==> src/rtl/issue_unit_pkg.sv <==
// Shared decode constants and the predecode record for the dual-issue stage.
// rs/rt in predec_t hold 0 when the instruction does not read that field.
package issue_pkg;

  localparam int IQ_DEPTH = 4;

  localparam logic [5:0] OP_RTYPE = 6'h00;
  localparam logic [5:0] OP_J     = 6'h02;
  localparam logic [5:0] OP_JAL   = 6'h03;
  localparam logic [5:0] OP_BEQ   = 6'h04;
  localparam logic [5:0] OP_BNE   = 6'h05;
  localparam logic [5:0] OP_ADDI  = 6'h08;
  localparam logic [5:0] OP_SLTI  = 6'h0a;
  localparam logic [5:0] OP_ANDI  = 6'h0c;
  localparam logic [5:0] OP_ORI   = 6'h0d;
  localparam logic [5:0] OP_XORI  = 6'h0e;
  localparam logic [5:0] OP_LUI   = 6'h0f;
  localparam logic [5:0] OP_LW    = 6'h23;
  localparam logic [5:0] OP_SW    = 6'h2b;
  localparam logic [5:0] FN_JR    = 6'h08;

  typedef struct packed {
    logic [4:0] rs;
    logic [4:0] rt;
    logic [4:0] dest;
    logic       regwrite;
    logic       load;
    logic       mem;
    logic       ctrl;
  } predec_t;

  function automatic int ptr_w(input int depth);
    return $clog2(depth);
  endfunction

  function automatic logic reads(input predec_t pd, input logic [4:0] r);
    return (r != 5'd0) && ((pd.rs == r) || (pd.rt == r));
  endfunction

  function automatic logic load_use(input predec_t pd,
                                    input logic mr1, input logic [4:0] d1,
                                    input logic mr2, input logic [4:0] d2);
    return (mr1 && reads(pd, d1)) || (mr2 && reads(pd, d2));
  endfunction

endpackage

==> src/rtl/issue_unit_if.sv <==
// Fetch-side push port, EX-side hazard inputs and the two issue slots.
// Fetch pushes on an edge where in_valid0 && in_ready; issue slots with iss_validX high are consumed by ID/EX at that same edge.
interface issue_unit_if #(parameter int PCW = 32);
  logic           in_valid0, in_valid1;
  logic [31:0]    in_instr0, in_instr1;
  logic [PCW-1:0] in_pc0, in_pc1;
  logic           in_ready;
  logic           ex_ready;
  logic           memread1_ex, memread2_ex;
  logic [4:0]     dest1_ex, dest2_ex;
  logic           iss_valid1, iss_valid2;
  logic [31:0]    iss_instr1, iss_instr2;
  logic [PCW-1:0] iss_pc1, iss_pc2;

  modport master (
    output in_valid0, in_valid1, in_instr0, in_instr1, in_pc0, in_pc1,
    output ex_ready, memread1_ex, memread2_ex, dest1_ex, dest2_ex,
    input  in_ready, iss_valid1, iss_valid2, iss_instr1, iss_instr2, iss_pc1, iss_pc2
  );

  modport slave (
    input  in_valid0, in_valid1, in_instr0, in_instr1, in_pc0, in_pc1,
    input  ex_ready, memread1_ex, memread2_ex, dest1_ex, dest2_ex,
    output in_ready, iss_valid1, iss_valid2, iss_instr1, iss_instr2, iss_pc1, iss_pc2
  );
endinterface

==> src/rtl/issue_unit_predecode.sv <==
// Combinational MIPS predecode: source registers, destination and class flags.
module instr_predecode
  import issue_pkg::*;
(
  input  logic [31:0] instr,
  output predec_t     pd
);
  logic [5:0] op, funct;
  logic [4:0] rs_f, rt_f, rd_f;
  logic       unused_shamt;

  assign op           = instr[31:26];
  assign rs_f         = instr[25:21];
  assign rt_f         = instr[20:16];
  assign rd_f         = instr[15:11];
  assign funct        = instr[5:0];
  assign unused_shamt = ^instr[10:6];

  always_comb begin
    pd = '0;
    case (op)
      OP_RTYPE: begin
        pd.rs = rs_f;
        if (funct == FN_JR) begin
          pd.ctrl = 1'b1;
        end else begin
          pd.rt   = rt_f;
          pd.dest = rd_f;
        end
      end
      OP_LW: begin
        pd.rs   = rs_f;
        pd.dest = rt_f;
        pd.load = 1'b1;
        pd.mem  = 1'b1;
      end
      OP_SW: begin
        pd.rs  = rs_f;
        pd.rt  = rt_f;
        pd.mem = 1'b1;
      end
      OP_ADDI, OP_SLTI, OP_ANDI, OP_ORI, OP_XORI: begin
        pd.rs   = rs_f;
        pd.dest = rt_f;
      end
      OP_LUI: pd.dest = rt_f;
      OP_BEQ, OP_BNE: begin
        pd.rs   = rs_f;
        pd.rt   = rt_f;
        pd.ctrl = 1'b1;
      end
      OP_J:   pd.ctrl = 1'b1;
      OP_JAL: begin
        pd.ctrl = 1'b1;
        pd.dest = 5'd31;
      end
      // Unknown opcodes are treated as reading both fields so they never pair unsafely.
      default: begin
        pd.rs = rs_f;
        pd.rt = rt_f;
      end
    endcase
    pd.regwrite = (pd.dest != 5'd0);
  end
endmodule

==> src/rtl/issue_unit.sv <==
// Dual-issue stage: circular instruction queue plus pairing and load-use rules
// deciding whether 0, 1 or 2 head entries enter EX slots 1/2 this cycle.
module issue_unit
  import issue_pkg::*;
#(
  parameter int DEPTH = IQ_DEPTH,
  parameter int PCW   = 32
) (
  input  logic         clk,
  input  logic         rst,
  input  logic         flush,
  issue_unit_if.slave  bus,
  output logic [31:0]  pair_cnt,
  output logic [31:0]  stall_cnt
);
  localparam int PW = ptr_w(DEPTH);
  localparam int CW = PW + 1;

  logic [31:0]    q_instr [DEPTH];
  logic [PCW-1:0] q_pc    [DEPTH];
  logic [PW-1:0]  head, tail, head_n1, tail_n1;
  logic [CW-1:0]  count;
  predec_t        pd_a, pd_b;
  logic           a_hit, b_hit, pair_ok, dec_a, dec_b, issue_en;
  logic           v1, v2, in_rdy, unused_ld;
  logic [1:0]     push_n, pop_n;

  assign head_n1   = head + PW'(1);
  assign tail_n1   = tail + PW'(1);
  assign unused_ld = pd_a.load ^ pd_b.load;

  instr_predecode u_pd_a (.instr(q_instr[head]),    .pd(pd_a));
  instr_predecode u_pd_b (.instr(q_instr[head_n1]), .pd(pd_b));

  always_comb begin
    a_hit = load_use(pd_a, bus.memread1_ex, bus.dest1_ex, bus.memread2_ex, bus.dest2_ex);
    b_hit = load_use(pd_b, bus.memread1_ex, bus.dest1_ex, bus.memread2_ex, bus.dest2_ex);
    pair_ok = !(pd_a.regwrite && reads(pd_b, pd_a.dest))
           && !(pd_a.regwrite && pd_b.regwrite && (pd_a.dest == pd_b.dest))
           && !pd_a.ctrl && !pd_b.ctrl
           && !(pd_a.mem && pd_b.mem)
           && !b_hit;
    dec_a    = (count != '0) && !a_hit;
    dec_b    = dec_a && (count >= CW'(2)) && pair_ok;
    issue_en = bus.ex_ready && !flush && !rst;
    v1       = dec_a && issue_en;
    v2       = dec_b && issue_en;
    // Free-space test uses the pre-pop count so fetch never races a same-cycle pop.
    in_rdy   = !rst && (count <= CW'(DEPTH - 2));
    push_n   = (in_rdy && bus.in_valid0) ? (bus.in_valid1 ? 2'd2 : 2'd1) : 2'd0;
    pop_n    = {1'b0, v1} + {1'b0, v2};

    bus.in_ready   = in_rdy;
    bus.iss_valid1 = v1;
    bus.iss_valid2 = v2;
    bus.iss_instr1 = v1 ? q_instr[head]    : '0;
    bus.iss_pc1    = v1 ? q_pc[head]       : '0;
    bus.iss_instr2 = v2 ? q_instr[head_n1] : '0;
    bus.iss_pc2    = v2 ? q_pc[head_n1]    : '0;
  end

  always_ff @(posedge clk) begin
    if (rst || flush) begin
      head  <= '0;
      tail  <= '0;
      count <= '0;
    end else begin
      head  <= head + PW'(pop_n);
      tail  <= tail + PW'(push_n);
      count <= count + CW'(push_n) - CW'(pop_n);
    end
  end

  always_ff @(posedge clk) begin
    if (!flush && (push_n != 2'd0)) begin
      q_instr[tail] <= bus.in_instr0;
      q_pc[tail]    <= bus.in_pc0;
    end
    if (!flush && (push_n == 2'd2)) begin
      q_instr[tail_n1] <= bus.in_instr1;
      q_pc[tail_n1]    <= bus.in_pc1;
    end
  end

  // Counters survive flush; only reset clears them.
  always_ff @(posedge clk) begin
    if (rst) begin
      pair_cnt  <= '0;
      stall_cnt <= '0;
    end else begin
      if (v2) pair_cnt <= pair_cnt + 32'd1;
      if ((count != '0) && bus.ex_ready && !v1 && !flush) stall_cnt <= stall_cnt + 32'd1;
    end
  end
endmodule

==> src/flat_wrapper.sv <==
// flat-port wrapper written by rule: the top's interface ports become plain ports
module issue_unit_flat import issue_pkg::*;
#(
  parameter int DEPTH = IQ_DEPTH,
  parameter int PCW   = 32
)
  (clk, rst, flush, pair_cnt, stall_cnt, bus_in_valid0, bus_in_valid1, bus_in_instr0, bus_in_instr1, bus_in_pc0, bus_in_pc1, bus_ex_ready, bus_memread1_ex, bus_memread2_ex, bus_dest1_ex, bus_dest2_ex, bus_in_ready, bus_iss_valid1, bus_iss_valid2, bus_iss_instr1, bus_iss_instr2, bus_iss_pc1, bus_iss_pc2);
  issue_unit_if #(.PCW(PCW)) bus_i ();
  input  logic clk;
  input  logic rst;
  input  logic flush;
  output logic [31:0] pair_cnt;
  output logic [31:0] stall_cnt;
  input wire logic [$bits(bus_i.in_valid0)-1:0] bus_in_valid0;
  input wire logic [$bits(bus_i.in_valid1)-1:0] bus_in_valid1;
  input wire logic [$bits(bus_i.in_instr0)-1:0] bus_in_instr0;
  input wire logic [$bits(bus_i.in_instr1)-1:0] bus_in_instr1;
  input wire logic [$bits(bus_i.in_pc0)-1:0] bus_in_pc0;
  input wire logic [$bits(bus_i.in_pc1)-1:0] bus_in_pc1;
  input wire logic [$bits(bus_i.ex_ready)-1:0] bus_ex_ready;
  input wire logic [$bits(bus_i.memread1_ex)-1:0] bus_memread1_ex;
  input wire logic [$bits(bus_i.memread2_ex)-1:0] bus_memread2_ex;
  input wire logic [$bits(bus_i.dest1_ex)-1:0] bus_dest1_ex;
  input wire logic [$bits(bus_i.dest2_ex)-1:0] bus_dest2_ex;
  output wire logic [$bits(bus_i.in_ready)-1:0] bus_in_ready;
  output wire logic [$bits(bus_i.iss_valid1)-1:0] bus_iss_valid1;
  output wire logic [$bits(bus_i.iss_valid2)-1:0] bus_iss_valid2;
  output wire logic [$bits(bus_i.iss_instr1)-1:0] bus_iss_instr1;
  output wire logic [$bits(bus_i.iss_instr2)-1:0] bus_iss_instr2;
  output wire logic [$bits(bus_i.iss_pc1)-1:0] bus_iss_pc1;
  output wire logic [$bits(bus_i.iss_pc2)-1:0] bus_iss_pc2;
  assign bus_i.in_valid0 = bus_in_valid0;
  assign bus_i.in_valid1 = bus_in_valid1;
  assign bus_i.in_instr0 = bus_in_instr0;
  assign bus_i.in_instr1 = bus_in_instr1;
  assign bus_i.in_pc0 = bus_in_pc0;
  assign bus_i.in_pc1 = bus_in_pc1;
  assign bus_i.ex_ready = bus_ex_ready;
  assign bus_i.memread1_ex = bus_memread1_ex;
  assign bus_i.memread2_ex = bus_memread2_ex;
  assign bus_i.dest1_ex = bus_dest1_ex;
  assign bus_i.dest2_ex = bus_dest2_ex;
  assign bus_in_ready = bus_i.in_ready;
  assign bus_iss_valid1 = bus_i.iss_valid1;
  assign bus_iss_valid2 = bus_i.iss_valid2;
  assign bus_iss_instr1 = bus_i.iss_instr1;
  assign bus_iss_instr2 = bus_i.iss_instr2;
  assign bus_iss_pc1 = bus_i.iss_pc1;
  assign bus_iss_pc2 = bus_i.iss_pc2;
  issue_unit #(.DEPTH(DEPTH), .PCW(PCW)) u_core (.clk(clk), .rst(rst), .flush(flush), .bus(bus_i), .pair_cnt(pair_cnt), .stall_cnt(stall_cnt));
endmodule
==> config.mk <==
export PLATFORM = asap7
export DESIGN_NAME = issue_unit_flat
export DESIGN_NICKNAME = d
export VERILOG_FILES = /design/src/rtl/issue_unit_pkg.sv /design/src/rtl/issue_unit_if.sv /design/src/rtl/issue_unit_predecode.sv /design/src/rtl/issue_unit.sv /design/src/flat_wrapper.sv
export SDC_FILE = /design/constraint.sdc
export NUM_CORES = 1
export LEC_CHECK = 0
export BUFFER_PORTS_ARGS = -buffer_cell BUFx3_ASAP7_75t_R
export CORE_ASPECT_RATIO = 1.2
export CORE_MARGIN = 1
export CORE_UTILIZATION = 47
export CORNER = BC
export CTS_CLUSTER_SIZE = 10
export DETAILED_ROUTE_END_ITERATION = 7
export PLACE_DENSITY = 0.67
export SYNTH_ARGS = -nofsm -noshare
export SYNTH_HDL_FRONTEND = slang
export SYNTH_SLANG_ARGS = --single-unit
==> constraint.sdc <==
# times in ps, capacitances in fF
create_clock -name clk -period 530 [get_ports clk]
set_clock_uncertainty 20 [all_clocks]
set_input_delay 0 -clock clk [delete_from_list [all_inputs] [get_ports clk]]
set_output_delay 0 -clock clk [all_outputs]
set_load 1 [all_outputs]
==> summary.md, run 1 <==
| Metric | Value |
|---|---|
| Status | finished with violations |
| Failing checks | max-slew violations |
| Setup crit start | u_core.head[1] |
| Crit Path Class | flop to output port |
| Top cell type's share of synthesized area | 0.291 |
| CTS tree | built |
| Post-synthesis compound-gate area fraction | 0.367 |
| First-pass detailed-route iteration total | 4 |
| Antenna Nets Post-Route | 0 |
| Cell Area, Synth | ~330 um^2 |
| Period utilization | 0.989 |
| HPWL after DPL | approximately 6400 um |
| Routed vias | about 33000 |
| Max Cap Viol | 0 |
| Syn Nets | 2851 |
| Remaining DRCs | 0 |
| DR vias/cell | 7.75 |
| Place WS | 15.0 ps |
| Total Power | 3.68 mW |
| PD cells | roughly 8100 nW/um^2 |
| Grt ovf | 0 |
| Maximum root-to-sink buffer count | 3 |
| Share of cells above drive strength 1 | 0.581 |
| Initial Utilization | 0.476 |
| # IOs | 341 |
| Combinational family with the most area after synthesis | compound AO/OA/AOI/OAI gates |
| Core Area | between 600 and 700 um^2 |
| Post-synthesis xor/xnor area fraction | 0.0245 |
| Crit path required time | roughly 500 ps |
| Port Buffers | 340 |
| Worst R2R Start | u_core.head[1] |
| M4 wire len | around 1500 um |
| R2r worst-path depth | 18 |
| Most frequent cells in the layout | BUFx2 (1113), OA211x2 (417), BUFx3 (407) |
| Setup violations, final | 0 |
| Post-synth top area cell | DFFHQNx1 |
| Global-route wire length before repair | around 15000 um |
| Fmax | 1910 MHz |
| Sequential share of the synthesized area | 0.291 |
| Nets | about 4200 |
| Drt first-iter violations | 771 |
| Seq cells post-synth | between 300 and 400 |
| Worst-path clk slew | roughly 9.5 ps |
| Count of cell types in the netlist | 41 |
| TritonCTS Sinks | ~330 |
| Crit Path Max Fanout | 22 |
| M3 Wirelength | roughly 5600 um |
| CTS buffer count | 38 |
| Inserted Diodes | 0 |
| Tot GR Track Use | 0.145 |
| Wirelength per Cell | 2.57 um |
| Worst min-delay path category | primary input to flop |
| Fill count | around 3300 |
| VDD IR max | around 3.8 mV |
| Rel. slew slack | -0.161 |
| Pleak | between 300 and 400 nW |
| Avg Inst Size Synth | between 0.1 and 0.15 um^2 |
| Fin worst setup slack | about 5.6 ps |
| Row count | about 110 |
| Placed insts | ~3000 |
| Final Core Density | 0.662 |
| Post-Route WL | 11000 um |
| Die W | 26.1 um |
| Worst Path Arrival | between 500 and 600 ps |
| RSZ-0062 raised after global routing | yes |
| Gpl congestion | approximately 0.6 |
| YS warnings | 1 |
| Finished Layout Cells | around 4300 |
| Most common cell after layout, fill and taps aside | BUFx2 |
| R2R Setup Slk | between 10 and 15 ps |
| Largest net degree at the start of global routing | approximately 150 |
| H-Tree Depth | 2 |
| Actual slew at the worst max-slew pin | 371 ps |
| Area contributors post-synth | DFFHQNx1 (29%), OA211x2 (15%), NAND2x1 (10%) |
| Final hold vios | 0 |
| Post-synthesis adder-cell area fraction | 0.000623 |
| Startpoint Class | flop |
| Max Used Layer | M7 |
| Clock Latency Late Sink | approximately 74 ps |
| Clk root buf | BUFx8 |
| Final Max Tran Viols | 53 |
| Vias in the first global route | about 28000 |
| WL M2 | 3510 um |
| Area delta synth->final | 39.0% |
| Mapped Cells | between 2000 and 3000 |
| Die ar. | between 800 and 900 um^2 |
| Critical Path End | bus_iss_pc2[20] |
| Die H | about 31 um |
| Worst r2r dst | u_core.stall_cnt[24] |
| Post-layout min period | 524 ps |
| Worst Setup End Kind | output port |
| Synthesized-area fraction occupied by and/or/nand/nor cells | 0.226 |
[per-layer routing]
metal	up-vias	GRT usage
M2	17700	0.327
M5	4	0.0304
M4	377	0.0370
M7	-	0
M6	2	0
M3	2919	0.306
M1	12300	-
[what timing repair did]
| item | 4_1_cts | 5_1_grt |
|---|---|---|
| setup endpoints to repair | 106 | 101 |
| gates cloned | 2 | 8 |
| endpoints found under the hold margin | 321 | 231 |
| hold buffers | 630 | 478 |
| pin swaps | 7 | 38 |
| resized for setup | 28 | 45 |
| setup buffers | 14 | 39 |
[metrics by stage]
stage          hold slack, ps  area, um^2  TNS, ps
2_1_floorplan           -15.4         328        0
3_3_place_gp            -2.53         353        0
3_5_place_dp            -1.82         353        0
4_1_cts                 -44.8         415        0
5_1_grt                 0.122         455    -75.9
6_report                0.854         455        0
[report_power, final]
group	switching, mW	internal [mW]	leakage, nW
clock network	0.431	0.651	12.7
registers	0.151	1.19	47.9
logic	0.517	0.743	261
[cell type report]
cell class	instances	area [um^2]	area share
inverter	288	12.8	0.0282
sequential	327	95.4	0.209
multi-input combinational	1861	203	0.447
tap	212	6.18	0.0136
timing repair buffer	1563	124	0.273
clock buffer	44	12.1	0.0265
clock inverter	3	1.31	0.00288
[cell families (layout without fill, tap and decap cells)]
logic type	count (synthesis)	after routing
buffers and inverters	516	1898
AOI/OAI and AO/OA	988	988
and+or+nand+nor	822	822
xor gates and xnor gates	50	50
adders and majority gates	1	1
DFF	327	327
[synth_stat cells (all sizes together)]
cell type and number:
AO211 29, OA22 2, NOR2 93, AO31 9, OA31 1, AND3 71, AOI211 18, AO22 3
FA 1, OA222 2, AO21 59, AO32 12, OR2 24, OAI21 25, AO222 2, OR5 16
XOR2 4, OA211 417, XNOR2 46, AND4 29, OR4 37, DFFHQN 327, OA21 105, NOR3 4
BUF 228, OR3 51, NAND3 2, AO221 69, AOI22 8, AND5 7, OAI22 1, INV 288
AND2 97, AOI21 226, NAND2 391
[critical path, cell delays in order (launching register included)]
cell,delay [ps]
DFFHQNx3,48
BUFx6f,18
BUFx12f,16
AND2x2,20
AO211x2,22
AND4x1,27
BUFx3,20
AND4x2,33
AOI21x1,14
NAND2x1,19
XNOR2x2,23
AND5x1,29
AO211x2,21
AO211x2,29
INVx5,15
BUFx6f,19
BUFx12f,13
OA21x2,14
BUFx3,13
[worst min path at each step]
stage / slack, ps / cells past startpoint / to / startpoint
after global routing: 0.1 / 8 / u_core.stall_cnt[28] / bus_ex_ready
after detailed placement: -2 / 3 / u_core.q_pc[2][5] / bus_in_pc1[5]
after floorplan: -15 / 2 / u_core.q_instr[2][0] / bus_in_instr1[0]
after global placement: -3 / 3 / u_core.q_instr[2][25] / bus_in_instr1[25]
final: 0.9 / 8 / u_core.stall_cnt[30] / bus_ex_ready
after CTS: -45 / 5 / u_core.q_instr[0][19] / bus_in_instr1[19]
[registers in the layout, indices dropped and copies added, names as in the netlist]
name	flops
u_core.pair_cnt	32
u_core.q_instr	128
u_core.q_pc	128
u_core.count	3
u_core.head	2
u_core.stall_cnt	32
u_core.tail	2
Power figures use the tool's default switching activity.
==> run 2: changes to the inputs <==
CELL_PAD_IN_SITES_DETAIL_PLACEMENT = 1   (was not set)
CELL_PAD_IN_SITES_GLOBAL_PLACEMENT = 1   (was not set)
CORE_UTILIZATION = 42   (was 47)
PLACE_DENSITY = 0.75   (was 0.67)
RECOVER_POWER = 50   (was not set)
==> summary.md, run 2 (same netlist as run 1, synthesis figures left out) <==
| Metric | Value |
|---|---|
| Status | finished with violations (unchanged) |
| Failing checks | negative setup slack (was max-slew violations) |
| Core Area | 776 um^2 (was 688 um^2) |
| CP max stage cell | OA211x2 (was DFFHQNx3) |
| Gpl congestion | 0.611 (was 0.599) |
| Most frequent cells in the layout | BUFx2 (1159), OA211x2 (417), NAND2x1 (385) (was BUFx2 (1113), OA211x2 (417), BUFx3 (407)) |
| Drt first-iter violations | 1064 (was 771) |
| M4 wire len | 1460 um (was 1510 um) |
| CTS tree | built (unchanged) |
| Critical-path cell list | BUFx6f -> OA211x2 -> OR4x1 -> OR2x2 -> OA21x2 -> XNOR2x2 -> AND5x1 -> AO31x2 -> AO211x2 -> AO211x2 -> BUFx6f -> BUFx6f -> FAx1 -> BUFx3 -> BUFx3 -> OR3x1 -> AO32x1 -> NAND2x1 (was BUFx6f -> BUFx12f -> AND2x2 -> AO211x2 -> AND4x1 -> BUFx3 -> AND4x2 -> AOI21x1 -> NAND2x1 -> XNOR2x2 -> AND5x1 -> AO211x2 -> AO211x2 -> INVx5 -> BUFx6f -> BUFx12f -> OA21x2 -> BUFx3) |
| Post-Route WL | 13600 um (was 11000 um) |
| Worst-path clk slew | 12 ps (was 9 ps) |
| Maximum root-to-sink buffer count | 3 (unchanged) |
| # IOs | 341 (unchanged) |
| Share of cells above drive strength 1 | 0.578 (was 0.581) |
| Inserted Diodes | 0 (unchanged) |
| Die W | 27.5 um (was 26.1 um) |
| Global-route wire length before repair | 17200 um (was 15000 um) |
| Die ar. | 896 um^2 (was 807 um^2) |
| Crit Path Max Fanout | 40 (was 22) |
| HPWL after DPL | 7130 um (was 6400 um) |
| Most common cell after layout, fill and taps aside | BUFx2 (unchanged) |
| Regs by FF count | u_core.q_instr x128, u_core.q_pc x128 (unchanged) |
| DR vias/cell | 7.95 (was 7.75) |
| VDD IR max | 3.61 mV (was 3.79 mV) |
| CP max stage delay | 51 ps (was 48 ps) |
| Grt ovf | 0 (unchanged) |
| PD cells | 8140 nW/um^2 (was 8080 nW/um^2) |
| Pleak | 321 nW (about the same) |
| Placed Area | 355 um^2 (was 353 um^2) |
| Fill count | 6097 (was 3331) |
| Max Cap Viol | 0 (unchanged) |
| Die H | 32.6 um (was 30.9 um) |
| H-Tree Depth | 2 (unchanged) |
| Routed vias | 34600 (was 33300) |
| Fmax | 1830 MHz (was 1910 MHz) |
| Crit Path Class | flop to flop (was flop to output port) |
| Post-layout min period | 548 ps (was 524 ps) |
| Row count | 113 (was 106) |
| Port Buffers | 340 (unchanged) |
| Cell area after layout | 456 um^2 (was 455 um^2) |
| Tot GR Track Use | 0.151 (was 0.145) |
| RSZ-0062 raised after global routing | yes (unchanged) |
| Period utilization | 1.03 (was 0.989) |
| Final hold vios | 0 (unchanged) |
| TritonCTS Sinks | 327 (unchanged) |
| Worst min-delay path category | primary input to flop (unchanged) |
| Clk root buf | BUFx8 (unchanged) |
| Vias in the first global route | 29900 (was 27800) |
| CP most frequent cell | BUFx6f (was AO211x2) |
| Antenna Nets Post-Route | 0 (unchanged) |
| Startpoint Class | flop (unchanged) |
| Nets | 4205 (was 4226) |
| Crit path required time | 568 ps (was 510 ps) |
| First-pass detailed-route iteration total | 5 (was 4) |
| Worst Path Arrival | 586 ps (was 504 ps) |
| CTS buffer count | 38 (unchanged) |
| Initial Utilization | 0.422 (was 0.476) |
| WL M2 | 4240 um (was 3510 um) |
| Largest net degree at the start of global routing | 136 (was 149) |
| Hold_ws | 0.904 ps (was 0.854 ps) |
| Actual slew at the worst max-slew pin | 296 ps (was 371 ps) |
| Worst Setup End Kind | flop (was output port) |
| Clock Latency Late Sink | 76 ps (was 74 ps) |
| Final Max Tran Viols | 0 (was 53) |
| Setup violations, final | 59 (was 0) |
| Area delta synth->final | 39.0% (about the same) |
| Remaining DRCs | 0 (unchanged) |
| Wirelength per Cell | 3.14 um (was 2.57 um) |
| Fin worst setup slack | -17.8 ps (was 5.59 ps) |
| M3 Wirelength | 7260 um (was 5630 um) |
| Rel. slew slack | 0.0754 (was -0.161) |
-- run 2: timing repair --
| item | CTS | global route |
|---|---|---|
| pin swaps | 24 | 24 |
| resized for setup | 54 | 31 |
| gates cloned | 11 | 5 |
| setup buffers | 21 | 27 |
| setup endpoints to repair | 107 | 94 |
| endpoints found under the hold margin | 317 | 225 |
| hold buffers | 649 | 437 |
-- run 2: power by group --
part           internal (mW)  switching [mW]
Clock                  0.659           0.429
Sequential              1.19           0.161
Combinational          0.724           0.548
-- run 2: path summary, 6_finish.rpt --
kind | end | cells past startpoint | start | slack, ps
max | u_core.count[2] | 18 | u_core.head[0] | -18
max reg2reg | u_core.count[2] | 18 | u_core.head[0] | -18
min | u_core.q_instr[3][22] | 9 | bus_in_instr0[22] | 0.9
min reg2reg | u_core.q_instr[1][19] | 1 | u_core.q_instr[1][19] | 16
-- run 2: stage by stage --
stage | cells | utilization | power (mW) | setup WS [ps] | TNS, ps
4_1_cts | 3879 | 0.541 | 3.51 | 0.260 | 0
3_5_place_dp | 3151 | 0.457 | 2.24 | 3.93 | 0
6_report | 4348 | 0.587 | 3.71 | -17.8 | -408
5_1_grt | 4348 | 0.587 | 3.78 | -14.0 | -466
3_3_place_gp | 3151 | 0.457 | 2.22 | 8.72 | 0
2_1_floorplan | 2704 | - | 2.09 | 9.13 | 0
-- run 2: worst max-delay path, delay by kind of cell (launching register included) --
family / cells / cell delay (ps)
AOI/OAI and AO/OA: 6 / 170
xor gates and xnor gates: 1 / 22
adders and majority gates: 1 / 28
buffers and inverters: 5 / 89
DFF: 1 / 48
and+or+nand+nor: 5 / 125
-- run 2: routing by layer --
metal	global-route usage	part of all wire	up-vias
M7	0.00148	0.0024	-
M6	0.00103	0.00073	11
M5	0.0406	0.046	11
M4	0.0323	0.11	488
M3	0.339	0.53	2838
M2	0.313	0.31	18900
M1	-	-	12300
-- run 2: final cells by class --
type | instances | area, um^2 | area share
Clock buffer | 45 | 12.4 | 0.0272
Clock inverter | 2 | 0.583 | 0.00128
Inverter | 288 | 12.9 | 0.0282
Multi-Input combinational cell | 1861 | 203 | 0.446
Sequential cell | 327 | 95.4 | 0.209
Tap cell | 283 | 8.25 | 0.0181
Timing Repair Buffer | 1540 | 123 | 0.269
Timing Repair inverter | 2 | 0.175 | 0.000384
==> run 3: changes to the inputs <==
PLACE_DENSITY = 0.88   (was 0.75)
==> summary.md, run 3 (same netlist as run 1, synthesis figures left out) <==
| Metric | Value |
|---|---|
| Status | finished with violations (unchanged) |
| Failing checks | negative setup slack (unchanged) |
| Crit Path Class | flop to output port (was flop to flop) |
| HPWL after DPL | 7090 um (was 7130 um) |
| Regs by FF count | u_core.q_instr x128, u_core.q_pc x128 (unchanged) |
| Tot GR Track Use | 0.156 (was 0.151) |
| Hold_sp | bus_in_pc0[1] (was bus_in_instr0[22]) |
| Final Max Tran Viols | 0 (unchanged) |
| DR vias/cell | 8.30 (was 7.95) |
| Fill count | 5997 (was 6097) |
| Placed Area | 356 um^2 (was 355 um^2) |
| Setup violations, final | 97 (was 59) |
| Clock Latency Late Sink | 74 ps (was 76 ps) |
| Worst-path clk slew | 11 ps (was 12 ps) |
| Hold_ws | 2.90 ps (was 0.904 ps) |
| Global-route wire length before repair | 17800 um (was 17200 um) |
| Final hold vios | 0 (unchanged) |
| Nets | 4261 (was 4205) |
| Initial Utilization | 0.422 (unchanged) |
| Gpl congestion | 0.632 (was 0.611) |
| Post-Route WL | 15400 um (was 13600 um) |
| Period utilization | 1.03 (about the same) |
| Max Cap Viol | 0 (unchanged) |
| TritonCTS Sinks | 327 (unchanged) |
| Fin worst setup slack | -14.7 ps (was -17.8 ps) |
| Setup_tns | -767 ps (was -408 ps) |
| Worst Path Arrival | 525 ps (was 586 ps) |
| Die H | 32.6 um (unchanged) |
| WP buf/inv | 7 (was 5) |
| Clk root buf | BUFx8 (unchanged) |
| M3 Resource Use GR | 0.358 (was 0.339) |
| Antenna Nets Post-Route | 0 (unchanged) |
| Worst R2R Start | u_core.head[1] (was u_core.head[0]) |
| Crit path required time | 510 ps (was 568 ps) |
| RSZ-0062 raised after global routing | yes (unchanged) |
| Post-layout min period | 545 ps (was 548 ps) |
| Most frequent cells in the layout | BUFx2 (1189), OA211x2 (417), NAND2x1 (388) (was BUFx2 (1159), OA211x2 (417), NAND2x1 (385)) |
| Share of cells above drive strength 1 | 0.584 (was 0.578) |
| Maximum root-to-sink buffer count | 3 (unchanged) |
| Die W | 27.5 um (unchanged) |
| Drt first-iter violations | 997 (was 1064) |
| Remaining DRCs | 0 (unchanged) |
| # IOs | 341 (unchanged) |
| PD cells | 8200 nW/um^2 (was 8140 nW/um^2) |
| H-Tree Depth | 2 (unchanged) |
| Finished Layout Cells | 4406 (was 4348) |
| CP top delay family | compound AO/OA/AOI/OAI gates (unchanged) |
| Busiest grt layer | M3 (unchanged) |
| Critical-path cell list | BUFx3 -> BUFx6f -> BUFx12f -> AND2x4 -> AO211x2 -> OA211x2 -> AO32x2 -> AND2x2 -> AO221x2 -> XNOR2x2 -> AND5x1 -> AO211x2 -> AO211x2 -> INVx4 -> BUFx12f -> BUFx4f -> OA21x2 -> BUFx3 (was BUFx6f -> OA211x2 -> OR4x1 -> OR2x2 -> OA21x2 -> XNOR2x2 -> AND5x1 -> AO31x2 -> AO211x2 -> AO211x2 -> BUFx6f -> BUFx6f -> FAx1 -> BUFx3 -> BUFx3 -> OR3x1 -> AO32x1 -> NAND2x1) |
| CTS tree | built (unchanged) |
| Fmax | 1840 MHz (was 1830 MHz) |
| Vias in the first global route | 30500 (was 29900) |
| VDD IR max | 3.46 mV (was 3.61 mV) |
| CP max stage delay | 57 ps (was 51 ps) |
| Actual slew at the worst max-slew pin | 271 ps (was 296 ps) |
| CP max stage cell | DFFHQNx3 (was OA211x2) |
| Rel. slew slack | 0.152 (was 0.0754) |
| CP most frequent cell | AO211x2 (was BUFx6f) |
| GR Util M4 | 0.0393 (was 0.0323) |
| Worst min-delay path category | primary input to flop (unchanged) |
| Total Power | 3.78 mW (was 3.71 mW) |
| Area delta synth->final | 40.7% (was 39.0%) |
| Die ar. | 896 um^2 (unchanged) |
| Setup crit start | u_core.head[1] (was u_core.head[0]) |
| Pleak | 327 nW (was 321 nW) |
| Routed vias | 36600 (was 34600) |
| Port Buffers | 340 (unchanged) |
| First-pass detailed-route iteration total | 4 (was 5) |
| Row count | 113 (unchanged) |
| Largest net degree at the start of global routing | 101 (was 136) |
| CTS buffer count | 38 (unchanged) |
| Cell area after layout | 461 um^2 (was 456 um^2) |
| Inserted Diodes | 0 (unchanged) |
| Placed insts | 3162 (was 3151) |
| Startpoint Class | flop (unchanged) |
| M2 GRT Util | 0.313 (about the same) |
| Most common cell after layout, fill and taps aside | BUFx2 (unchanged) |
| Wirelength per Cell | 3.50 um (was 3.14 um) |
| Crit Path Max Fanout | 9 (was 40) |
| Core Area | 776 um^2 (unchanged) |
| Worst Setup End Kind | output port (was flop) |
| Grt ovf | 0 (unchanged) |
run 3: cell count changes in the layout (fill, tap and decap cells not counted), moves of 2 or more:
cell	delta
NAND2x1	+3
BUFx4f	+2
AND2x2	-14
NAND2x2	-3
BUFx6f	-4
BUFx8	+2
BUFx3	+29
AND2x4	+14
BUFx2	+30
run 3: cell type report:
cell class | count | area, um^2 | share of cell area
multi-input cells | 1862 | 204 | 0.443
inverters | 288 | 12.9 | 0.0279
repair buffers | 1597 | 127 | 0.276
well taps | 283 | 8.25 | 0.0179
clock buffers | 46 | 12.2 | 0.0265
clock inverters | 3 | 0.671 | 0.00145
flip-flops and latches | 327 | 95.4 | 0.207
run 3: per-layer routing:
layer / vias to the layer above / routed length, um
M1: 12400 / -
M2: 19700 / 4310
M3: 3740 / 8200
M4: 739 / 1870
M5: 0 / 1020
M6: 0 / 0
M7: - / 0
run 3: worst register-to-register path: cells and delay by family, from the launching register on:
family | cells | stage delay, ps
buffers and inverters | 7 | 111
AO/OA/AOI/OAI | 8 | 204
flip-flops | 1 | 57
adder cells (fa/ha/maj) | 1 | 37
XOR/XNOR | 1 | 24
AND/OR/NAND/NOR | 4 | 75
run 3: metrics by stage:
stage,worst slack (ps),util
floorplan,9.13,-
global placement,18.5,0.459
detailed placement,13.0,0.459
CTS,1.09,0.539
global route,-23.1,0.594
finish,-14.7,0.594
run 3: path summary, 6_finish.rpt:
check	cells after the start	slack, ps	to
min reg2reg	1	16	u_core.q_instr[1][20]
min	9	3	u_core.q_pc[1][1]
max reg2reg	21	-13	u_core.count[1]
max	18	-15	bus_iss_pc2[10]
run 3: power by group:
part	internal [mW]	switching, mW	leakage (nW)	total, mW
Clock	0.648	0.444	12.5	1.09
Combinational	0.745	0.588	267	1.33
Sequential	1.19	0.168	47.9	1.35
Total	2.58	1.20	327	3.78
run 3: repair_timing:
item | CTS | global route
resized for setup | 23 | 78
setup buffers | 11 | 56
pin swaps | 5 | 48
hold buffers | 648 | 462
gates cloned | 2 | 16
hold endpoints to repair | 319 | 231
setup endpoints to repair | 106 | 97
